**src/rtl/calc_request_sequencer.sv**
```systemverilog
`default_nettype none
// ============================================================================
// Module      : calc_request_sequencer
// Description : Client-side front end for a combinational 64-bit calculator.
//               Accepts tagged requests, launches registered operands, samples
//               the result after a fixed settle latency, flags illegal ops and
//               returns tagged responses through a show-ahead response FIFO.
// Revision    : 1.0 - initial release
// ============================================================================
module calc_request_sequencer #(
    parameter int WIDTH      = 64,
    parameter int CALC_LAT   = 1,
    parameter int RESP_DEPTH = 4,
    parameter int TAG_W      = 4
) (
    input  logic             clk,
    input  logic             rst_n,
    input  logic             req_valid,
    output logic             req_ready,
    input  logic [WIDTH-1:0] req_a,
    input  logic [WIDTH-1:0] req_b,
    input  logic [3:0]       req_mode,
    input  logic [TAG_W-1:0] req_tag,
    output logic [WIDTH-1:0] calc_a,
    output logic [WIDTH-1:0] calc_b,
    output logic [3:0]       calc_mode,
    input  logic [WIDTH-1:0] calc_result,
    output logic             rsp_valid,
    input  logic             rsp_ready,
    output logic [WIDTH-1:0] rsp_result,
    output logic [TAG_W-1:0] rsp_tag,
    output logic             rsp_err,
    output logic             busy
);

    localparam int c_PTR_W = (RESP_DEPTH > 2) ? $clog2(RESP_DEPTH) : 1;
    localparam int c_CNT_W = c_PTR_W + 1;
    localparam logic [c_CNT_W-1:0] c_DEPTH = c_CNT_W'(RESP_DEPTH);
    localparam logic [3:0]         c_LAT   = 4'(CALC_LAT);

    localparam logic [0:0] S_IDLE = 1'b0;
    localparam logic [0:0] S_WAIT = 1'b1;

    logic [0:0]         r_state;
    logic [0:0]         w_next_state;
    logic [3:0]         r_wait_cnt;
    logic [TAG_W-1:0]   r_tag;
    logic               r_err;
    logic [WIDTH-1:0]   r_calc_a;
    logic [WIDTH-1:0]   r_calc_b;
    logic [3:0]         r_calc_mode;

    logic               w_req_ready;
    logic               w_accept;
    logic               w_push;
    logic               w_pop;
    logic               w_err;

    logic [WIDTH-1:0]   r_mem_result [RESP_DEPTH];
    logic [TAG_W-1:0]   r_mem_tag    [RESP_DEPTH];
    logic               r_mem_err    [RESP_DEPTH];
    logic [c_PTR_W-1:0] r_wr_ptr;
    logic [c_PTR_W-1:0] r_rd_ptr;
    logic [c_CNT_W-1:0] r_count;

    // Illegal: unknown mode, or divide by zero.
    assign w_err    = (req_mode > 4'd3) || ((req_mode == 4'd3) && (req_b == '0));
    assign w_accept = req_valid && w_req_ready;
    assign w_pop    = (r_count != '0) && rsp_ready;

    // State register.
    always_ff @(posedge clk or negedge rst_n) begin
        if (!rst_n) begin
            r_state <= S_IDLE;
        end else begin
            r_state <= w_next_state;
        end
    end

    // Next-state: one operation in flight, back to IDLE once the result lands.
    always_comb begin
        w_next_state = r_state;
        case (r_state)
            S_IDLE:  if (w_accept) w_next_state = S_WAIT;
            S_WAIT:  if (r_wait_cnt == 4'd1) w_next_state = S_IDLE;
            default: w_next_state = S_IDLE;
        endcase
    end

    // FSM outputs: acceptance gated on FIFO room (held low during reset),
    // push on the final wait cycle.
    always_comb begin
        w_req_ready = 1'b0;
        w_push      = 1'b0;
        case (r_state)
            S_IDLE:  w_req_ready = rst_n && (r_count < c_DEPTH);
            S_WAIT:  w_push      = (r_wait_cnt == 4'd1);
            default: ;
        endcase
    end

    // Operand launch, tag/error capture and settle countdown.
    always_ff @(posedge clk or negedge rst_n) begin
        if (!rst_n) begin
            r_calc_a    <= '0;
            r_calc_b    <= '0;
            r_calc_mode <= '0;
            r_tag       <= '0;
            r_err       <= 1'b0;
            r_wait_cnt  <= '0;
        end else if (w_accept) begin
            r_calc_a    <= req_a;
            r_calc_b    <= req_b;
            r_calc_mode <= req_mode;
            r_tag       <= req_tag;
            r_err       <= w_err;
            r_wait_cnt  <= c_LAT;
        end else if ((r_state == S_WAIT) && (r_wait_cnt != '0)) begin
            r_wait_cnt  <= r_wait_cnt - 4'd1;
        end
    end

    // Response FIFO storage; illegal ops return a zero result.
    always_ff @(posedge clk or negedge rst_n) begin
        if (!rst_n) begin
            for (int i = 0; i < RESP_DEPTH; i++) begin
                r_mem_result[i] <= '0;
                r_mem_tag[i]    <= '0;
                r_mem_err[i]    <= 1'b0;
            end
        end else if (w_push) begin
            r_mem_result[r_wr_ptr] <= r_err ? '0 : calc_result;
            r_mem_tag[r_wr_ptr]    <= r_tag;
            r_mem_err[r_wr_ptr]    <= r_err;
        end
    end

    // FIFO pointers and occupancy; pointers wrap naturally (power-of-two depth).
    always_ff @(posedge clk or negedge rst_n) begin
        if (!rst_n) begin
            r_wr_ptr <= '0;
            r_rd_ptr <= '0;
            r_count  <= '0;
        end else begin
            if (w_push) r_wr_ptr <= r_wr_ptr + 1'b1;
            if (w_pop)  r_rd_ptr <= r_rd_ptr + 1'b1;
            case ({w_push, w_pop})
                2'b10:   r_count <= r_count + 1'b1;
                2'b01:   r_count <= r_count - 1'b1;
                default: r_count <= r_count;
            endcase
        end
    end

    assign req_ready  = w_req_ready;
    assign calc_a     = r_calc_a;
    assign calc_b     = r_calc_b;
    assign calc_mode  = r_calc_mode;
    assign rsp_valid  = (r_count != '0);
    assign rsp_result = r_mem_result[r_rd_ptr];
    assign rsp_tag    = r_mem_tag[r_rd_ptr];
    assign rsp_err    = r_mem_err[r_rd_ptr];
    assign busy       = (r_state != S_IDLE) || (r_count != '0);

endmodule
`default_nettype wire

```
**config.mk**
```make
export PLATFORM = ihp-sg13g2
export DESIGN_NAME = calc_request_sequencer
export DESIGN_NICKNAME = d
export VERILOG_FILES = /design/src/rtl/calc_request_sequencer.sv
export SDC_FILE = /design/constraint.sdc
export NUM_CORES = 1
export LEC_CHECK = 0
export ABC_AREA = 1
export BUFFER_PORTS_ARGS = -buffer_cell sg13g2_buf_2
export CAP_MARGIN = 25
export CORE_MARGIN = 30
export CORE_UTILIZATION = 39
export CTS_CLUSTER_DIAMETER = 120
export DETAILED_ROUTE_END_ITERATION = 8
export PLACE_DENSITY = 0.7
export SYNTH_ARGS = -nofsm -noshare
export SYNTH_HDL_FRONTEND = slang
export SYNTH_SLANG_ARGS = --single-unit
```
**constraint.sdc**
```tcl
create_clock -name clk -period 2.9 [get_ports clk]
set_input_delay 0.29 -clock clk [delete_from_list [all_inputs] [get_ports clk]]
set_output_delay 0.29 -clock clk [all_outputs]
set_load 0.1 [all_outputs]
```
======== After elaboration in Yosys (flattened, before gate mapping) ========
Cells that the tools add are included.
storage, ports and cells
  input port bits ......................... 204
  memories kept ........................... 0
  bits in read-only memories .............. 0
  memory bits (writable) .................. 0
  output and inout bits ................... 204
  logic and storage cells ................. 79
  latch bits .............................. 0
  bits in registers ....................... 425
operators by class
  equality and inequality tests ........... 4
  shifts and indexed selects .............. 0
  reduce and logical (&&, ||, !) cells .... 13
  order comparisons ....................... 5
  divide/modulo/power cells ............... 0
  add/sub/neg operators ................... 5
  multiplexer cells ....................... 27
  bitwise gates (word level) .............. 3
  multiply operators ...................... 0
operator list
  cell                   number
  $bwmux W256            1
  $mux W64               4
  $bmux W64 S2           1
  $demux W64 S2          1
  $logic_not A64 Y1      1
  $mux W4                5
  $bwmux W16             1
  $bmux W4 S2            1
  $demux W4 S2           1
  $mux W1                7
  $ge A3 B3 Y1 const B   2
  $logic_and A1 B1 Y1    6
  $not A2 Y3             2
  $pmux W3 S2            1
  $add A2 B1 Y2 const B  2
  $bwmux W4              1
  $eq A4 B1 Y1 const B   1
  $eq A4 B2 Y1 const B   1
  $gt A4 B2 Y1 const B   1
  $reduce_bool A2 Y1     2
  $reduce_bool A4 Y1     1
  $sub A4 B1 Y4 const B  1
  $add A3 B1 Y3 const B  1
  $lt A3 B1 Y1 const B   1
  10 further kinds       11

======== Longest topological paths before layout ========
Gate-level depths: netlist of run 1.
  depth in word-level cells ............... 6
  gate-level depth with buffers ........... 9
  mapped depth without buffers ............ 8

======== Least setup slack after synthesis of run 1 ========
OpenSTA, ideal clock, no wires.
  kind .................................... register -> output
  start point ............................. reg r_rd_ptr[0]
  end point ............................... out rsp_result[39]
  stages on the path, launching flop included .. 7
  buffers on the path ..................... 3
  required time ........................... 2.610 ns
  path slack .............................. 1.297 ns
  arrival ................................. 1.313 ns
  cells stage by stage .................... dfrbpq_1 -> buf_1 -> inv_1 -> buf_1 -> buf_1 -> nand2_1 -> a22oi_1
on the way
  longest elaborated chain between the ends .. 4
RTL lines
  item                                          line  source
  start: declaration                            63    logic [c_PTR_W-1:0] r_rd_ptr;
  start signal: assignment                      146   if (w_pop) r_rd_ptr <= r_rd_ptr + 1'b1;
  $not A2 Y3 (not written as such)              160   assign rsp_result = r_mem_result[r_rd_ptr];
  $bmux W64 S2                                  160
  $mux W64 (not written as such) (2 in series)  160
  end: declaration                              30    output logic [WIDTH-1:0] rsp_result,
Every way passes these cells. The select of a mux whose other input is x is not followed.

======== Worst setup path after layout of run 1 ========
  start point ............................. reg r_rd_ptr[0]
  end point ............................... out rsp_result[17]
Same word-level chain as after synthesis.

==> results of run 1 <==
==> worst max-delay path, cell delays in order (launching register included) <==
cell and delay (ns):
dfrbpq_1 0.26, buf_2 0.19, buf_1 0.15, buf_1 0.15, buf_1 0.19, buf_1 0.19, buf_1 0.19, a21oi_1 0.12
a22oi_1 0.11, buf_2 0.24
==> synthesized netlist by cell type (all sizes together) <==
| library cell | instances | area share, % |
|---|---|---|
| a21o | 1 | 0.037 |
| a21oi | 145 | 3.8 |
| a22oi | 69 | 2.2 |
| and3 | 2 | 0.074 |
| buf | 135 | 5.3 |
| dfrbpq | 425 | 61 |
| inv | 40 | 0.64 |
| mux2 | 113 | 6.0 |
| nand2 | 534 | 11 |
| nand3 | 10 | 0.27 |
| nand4 | 1 | 0.032 |
| nor2 | 42 | 0.91 |
| nor2b | 4 | 0.11 |
| nor3 | 2 | 0.053 |
| o21ai | 302 | 8.0 |
| xnor2 | 5 | 0.21 |
| xor2 | 1 | 0.042 |
==> cells in the final DEF (no fill, tap or decap) <==
master	Yosys	layout
nor2_2	2	2
xnor2_1	5	5
a21oi_1	145	145
and3_1	2	2
nand3_1	10	10
nor2b_1	4	4
dfrbpq_1	425	425
buf_2	20	414
inv_1	40	41
buf_16	0	66
a21o_1	1	1
nand4_1	1	1
nor3_1	2	2
o21ai_1	302	302
mux2_1	113	113
buf_1	56	258
xor2_1	1	1
nor2_1	40	40
nand2_1	534	534
a22oi_1	69	69
==> area by class of cell <==
cell class | instances | area, sq um
Clock inverter | 1 | 5.44
Clock buffer | 66 | 2990
Sequential cell | 425 | 20800
Timing Repair Buffer | 672 | 5630
Fill cell | 4958 | 46200
Inverter | 40 | 218
Multi-Input combinational cell | 1231 | 11300
==> kinds of logic (layout without fill, tap and decap cells) <==
logic type                count (synthesis)  count (layout)  synth area share, %
AOI/OAI and AO/OA                       517             517                 14.1
xor gates and xnor gates                  6               6                0.255
buffers and inverters                   175             779                 5.93
DFF                                     425             425                 60.9
muxes                                   113             113                 6.00
and+or+nand+nor                         595             595                 12.8
==> report_power, final <==
part           total [mW]  internal (mW)  switching, mW
registers            12.6           11.5           1.03
clock network        5.00           3.31           1.69
logic                12.1           2.63           9.49
==> how the worst min path moves through the flow <==
| stage | start | to | slack [ns] | cells after the start |
|---|---|---|---|---|
| after CTS | req_tag[3] | r_tag[3] | 0.14 | 3 |
| after floorplan | r_count[0] | r_count[0] | 0.27 | 1 |
| after detailed placement | r_mem_result[230] | r_mem_result[230] | 0.28 | 2 |
| final | req_tag[3] | r_tag[3] | 0.19 | 3 |
| after global routing | req_tag[3] | r_tag[3] | 0.13 | 3 |
| after global placement | r_mem_result[216] | r_mem_result[216] | 0.28 | 2 |
==> registers in the layout (all words and copies together), names as in the netlist <==
name and cells:
calc_b 64, r_err 1, r_rd_ptr 2, r_count 3
r_mem_tag 16, r_mem_result 256, r_wait_cnt 4, r_wr_ptr 2
r_mem_err 4, calc_a 64, r_tag 4, r_state 1
calc_mode 4
==> per-layer routing <==
layer	part of all wire, %	GRT usage [%]	vias up	wire (um)
Metal1	-	-	7732	-
Metal2	40	15.8	7259	33700
Metal3	58	17.8	272	49500
Metal4	1.9	0.0764	7	1590
Metal5	0.019	0	-	16
==> results.ini, run 1 <==
[run_status]
status = finished, final reports clean

[pwr]
powerDensity_nw_per_um2 = 724
ir_worst_vdd_mv = 10.2
power.total_mw = 29.7
p_leak_nw = 3190

[route]
vias = 15300
via_per_inst = 6.27
routed_wl_um = 84800
first_pass_iters = 4
drt_iter0_markers = 742
detail-route-antenna-nets = 0
drcViolationCount = 0
post_drt_wl_per_cell_um = 34.8

[critical_path]
worstSetupPathType = reg -> out
reg2reg_slack_ns = 1.02
cp_data_arrival_time_ns = 2.08
rr_worst_depth = 8
cp-start-kind = flip-flop
r2r_end = r_mem_result[127]
r2r_start = r_wait_cnt[2]
end_kind = output pin
required_ns = 2.61
cp-startpoint = r_rd_ptr[0]
crit_fanout = 8
crit_path_end = rsp_result[17]

[placement]
place_congestion = 0.655
post-place-ws_ns = 0.865
port_buffers = 407
place_inst = 2368
dpl.hpwl_um = 69400
place_area_sq_um = 38000

[logic_synthesis]
ys_warn_count = 1
yosys.cell_types.count = 21
syn_inst = 1831
ys_seq_area_share_pct = 60.9
ys_ff_latch = 425
avgSynthCellArea_sq_um = 18.7
synth_area_sq_um = 34200
synth_fp_nets = 2035

[final_layout]
fin_util_pct = 47.0
stdcell_count = 2435
layout.nets = 2637
antenna_cells = 0
final_area_sq_um = 41000
layout-drive-gt1-share_pct = 19.8
syn2layout_area_growth_pct = 20.0

[job]
maxCapViolCount = 0

[timing]
slew_headroom_pct = 77.3
fin_crit_sh_pct = 81.7
setup_viol = 0
fin_skew_ns = 0.00592
tns_ns = 0
fin_ws_ns = 0.531
fin_crit_ns = 2.37
hold_violations = 0
fmaxAchievable_mhz = 422
tightest_slew_ns = 0.569
whs_ns = 0.186
drv_fanout = 0
drv_slew = 0
grt_setup_unrepaired = false

[clocking]
cts_sinks = 425
post-cts-setup-buffer-count = 0
cts_tree = done
cts_max_level = 3
cts_root_buffer = buf_16
clockBufferDepth = 3
cts_resized = 0
clk_pin_slew_ns = 0.03
holdBufCountCts = 0
cts_buffers = 63
clkLatencyLatePin_ns = 0.29

[min_path]
hold_path.class = in -> reg

[die]
coreArea_sq_um = 87200
fp.dieW_um = 356
tapCellCount = 0
start_util_pct = 39.2
dieArea_sq_um = 127000
io_pins = 408
dieHeight_um = 356
num_rows = 78

[global_route]
grt_remaining_overflow = 0
antenna_found_initial = 0
grt_first_pass_wirelength_um = 124000
grt.total_usage_pct = 8.51
grt_max_degree = 9
grt_pass1_vias = 16600

Power figures use the tool's default switching activity.
==> inputs of run 2 (changes only) <==
- ABC_AREA: 1 -> 0
- PLACE_DENSITY: 0.7 -> 0.73
- clock period: 2.9 -> 2 ns (I/O delays scaled with it)
==> run 2 against run 1 <==
Against the previous run: clock power grew 44%; total power rose by 49%; hold slack got worse by 0.077 ns; sequential power is 48% higher; critical path depth is 5 lower; area after synthesis is 2.3% lower; setup slack worse by 0.32 ns; critical path type unchanged; critical endpoint is now rsp_result[14]; largest cell class unchanged; largest power group unchanged.
==> results.ini, run 2 <==
[run_status]
status = finished, final reports clean

[clocking]
post-cts-setup-buffer-count = 0  ; unchanged
cts_max_level = 3  ; unchanged
clockBufferDepth = 3  ; unchanged
cts_sinks = 425  ; unchanged
clkLatencyLatePin_ns = 0.29  ; about the same
cts_resized = 0  ; unchanged
cts_root_buffer = buf_16
cts_tree = done
cts_buffers = 63  ; unchanged
holdBufCountCts = 0  ; unchanged
clk_pin_slew_ns = 0.02  ; about the same

[global_route]
grt_max_degree = 9  ; unchanged
grt_pass1_vias = 13300  ; -20%
grt.total_usage_pct = 7.88  ; -0.63 points
antenna_found_initial = 0  ; unchanged
grt_first_pass_wirelength_um = 108000  ; -13%
grt_remaining_overflow = 0  ; unchanged

[final_layout]
layout.nets = 1923  ; -27%
layout_commonest_cell = buf_2
stdcell_count = 1721  ; -29%
regMostFlops = r_mem_result
largest_reg_flops = 256  ; unchanged
antenna_cells = 0  ; unchanged
syn2layout_area_growth_pct = 21.9
final_cell_mix = buf_2 (429), dfrbpq_1 (425), mux2_1 (412)
layout-drive-gt1-share_pct = 30.1  ; +10 points

[timing]
tns_ns = 0  ; unchanged
grt_setup_unrepaired = false
fin_crit_sh_pct = 89.5
setup_viol = 0  ; unchanged
fin_crit_ns = 1.79
slew_headroom_pct = 87.1  ; +9.8 points
drv_fanout = 0  ; unchanged
drv_slew = 0  ; unchanged
fin_skew_ns = 0.00727  ; +0.00135 ns
whs_ns = 0.109  ; -0.0773 ns
fmaxAchievable_mhz = 559
tightest_slew_ns = 0.322  ; -0.247 ns
hold_violations = 0  ; unchanged

[route]
wl_metal2_um = 29300  ; -13%
post_drt_wl_per_cell_um = 44.4  ; +27%
drt_iter0_markers = 390  ; -47%
metal3_length_um = 46600  ; -6.0%
first_pass_iters = 4  ; unchanged
via_per_inst = 6.49  ; +3.4%
detail-route-antenna-nets = 0  ; unchanged
vias = 11200  ; -27%
drcViolationCount = 0  ; unchanged
routed_wl_um = 76400  ; -9.9%
dr.max_layer_used = Metal4
route.metal4.wl_um = 541  ; -66%

[logic_synthesis]
yosys.area.top_type = dfrbpq_1
synth_common_cells = dfrbpq_1 (425), mux2_1 (412), mux4_1 (69)
yosys.cell_types.count = 27  ; +29%
ys_top_cells_by_area = dfrbpq_1 (62%), mux2_1 (22%), mux4_1 (7.9%), nor2b_1 (1.8%), buf_8 (1.1%)
avgSynthCellArea_sq_um = 29.6  ; +59%
syn_inst = 1128  ; -38%
ys_warn_count = 1  ; unchanged
ys_seq_area_share_pct = 62.4  ; +1.5 points
yosysTopAreaCellShare_pct = 62.4  ; +1.5 points
synth_fp_nets = 1332  ; -35%
synth_flop_cell = dfrbpq_1
yosysMostFrequentCell = dfrbpq_1
synth_area_sq_um = 33400  ; -2.3%
ys_ff_latch = 425  ; unchanged

[pwr]
power.share.combinational_pct = 41.4  ; +0.6 points
ir_worst_vdd_mv = 13.3  ; +31%
sw_frac_of_total_pct = 37.7  ; -3.5 points
p_int_mw = 27.6  ; +58%
p_sw_mw = 16.7  ; +37%
seq_power_share_pct = 42.3  ; about the same
pwr-share-clk_pct = 16.3  ; -0.6 points
p_leak_nw = 3120  ; -2.0%
power.total_mw = 44.3  ; +49%
powerDensity_nw_per_um2 = 1090  ; +50%

[placement]
port_buffers = 407  ; unchanged
dpl.hpwl_um = 62800  ; -9.5%
place_inst = 1654  ; -30%
place_congestion = 0.652  ; -0.46%

[critical_path]
worstSetupPathType = reg -> out
end_kind = output pin
cp-start-kind = flip-flop
required_ns = 1.80  ; -0.81 ns
reg2reg_slack_ns = 0.37  ; -0.65 ns
r2r_start = r_wait_cnt[2]
crit_fanout = 8  ; unchanged
cp_data_arrival_time_ns = 1.59  ; -0.49 ns
r2r_end = r_mem_result[178]
rr_worst_depth = 7  ; -1

[job]
maxCapViolCount = 0  ; unchanged

[die]
tapCellCount = 0  ; unchanged
dieHeight_um = 353  ; -0.98%
dieArea_sq_um = 124000  ; -1.9%
coreArea_sq_um = 84900  ; -2.6%
io_pins = 408  ; unchanged
fp.dieW_um = 353  ; -0.98%
num_rows = 77  ; -1.3%
start_util_pct = 39.3  ; +0.092 points

[min_path]
hold_path.class = in -> reg
worstHoldEndpoint = calc_a[43]
min_from = req_a[43]
min_path_cells = 2  ; -1

-- run 2: stage by stage --
stage,area [sq um],worst slack [ns],util (%)
floorplan,33400,0.622,-
global placement,37700,0.394,44.4
detailed placement,37700,0.360,44.4
CTS,40700,0.160,47.9
global route,40700,0.122,47.9
finish,40700,0.210,47.9
-- run 2: layer usage --
metal,vias to the layer above,track usage (%)
Metal3,78,17.1
Metal5,-,0
Metal1,5728,-
Metal4,0,0
Metal2,5358,13.9
-- run 2: logic make-up after synthesis --
| kind of cell | count (synthesis) | synth area share [%] |
|---|---|---|
| and+or+nand+nor | 123 | 3.48 |
| DFF | 425 | 62.4 |
| xor gates and xnor gates | 6 | 0.261 |
| buffers and inverters | 84 | 3.32 |
| muxes | 481 | 30.3 |
| AOI/OAI and AO/OA | 9 | 0.277 |
-- run 2: worst max path at each step --
stage,from,endpoint,slack [ns]
after floorplan,r_rd_ptr[0],rsp_result[41],0.62
after global placement,r_wait_cnt[2],r_mem_err[2],0.39
after detailed placement,r_state,r_mem_result[178],0.36
after CTS,r_rd_ptr[0],rsp_result[7],0.16
after global routing,r_rd_ptr[0],rsp_result[7],0.12
final,r_rd_ptr[0],rsp_result[14],0.21
-- run 2: area by class of cell --
cell class	count	area, sq um
clock buffer	66	2990
fill	4467	44300
sequential	425	20800
clock inverter	1	5.44
multi-input combinational	619	11400
timing repair buffer	603	5370
inverter	7	38.1
-- run 2: worst max-delay path, stage by stage, from the launching register on --
cell and delay (ns):
dfrbpq_1 0.33, buf_4 0.23, buf_2 0.23, mux4_1 0.30
buf_2 0.21
-- run 2: power groups by stage --
stage	Clock, mW	Sequential (mW)	Combinational [mW]
CTS	7.27	18.7	18.4
finish	7.22	18.7	18.3
global placement	0	18.7	18.2
floorplan	0	22.7	9.94
detailed placement	0	18.8	18.4
global route	7.54	19.0	19.0
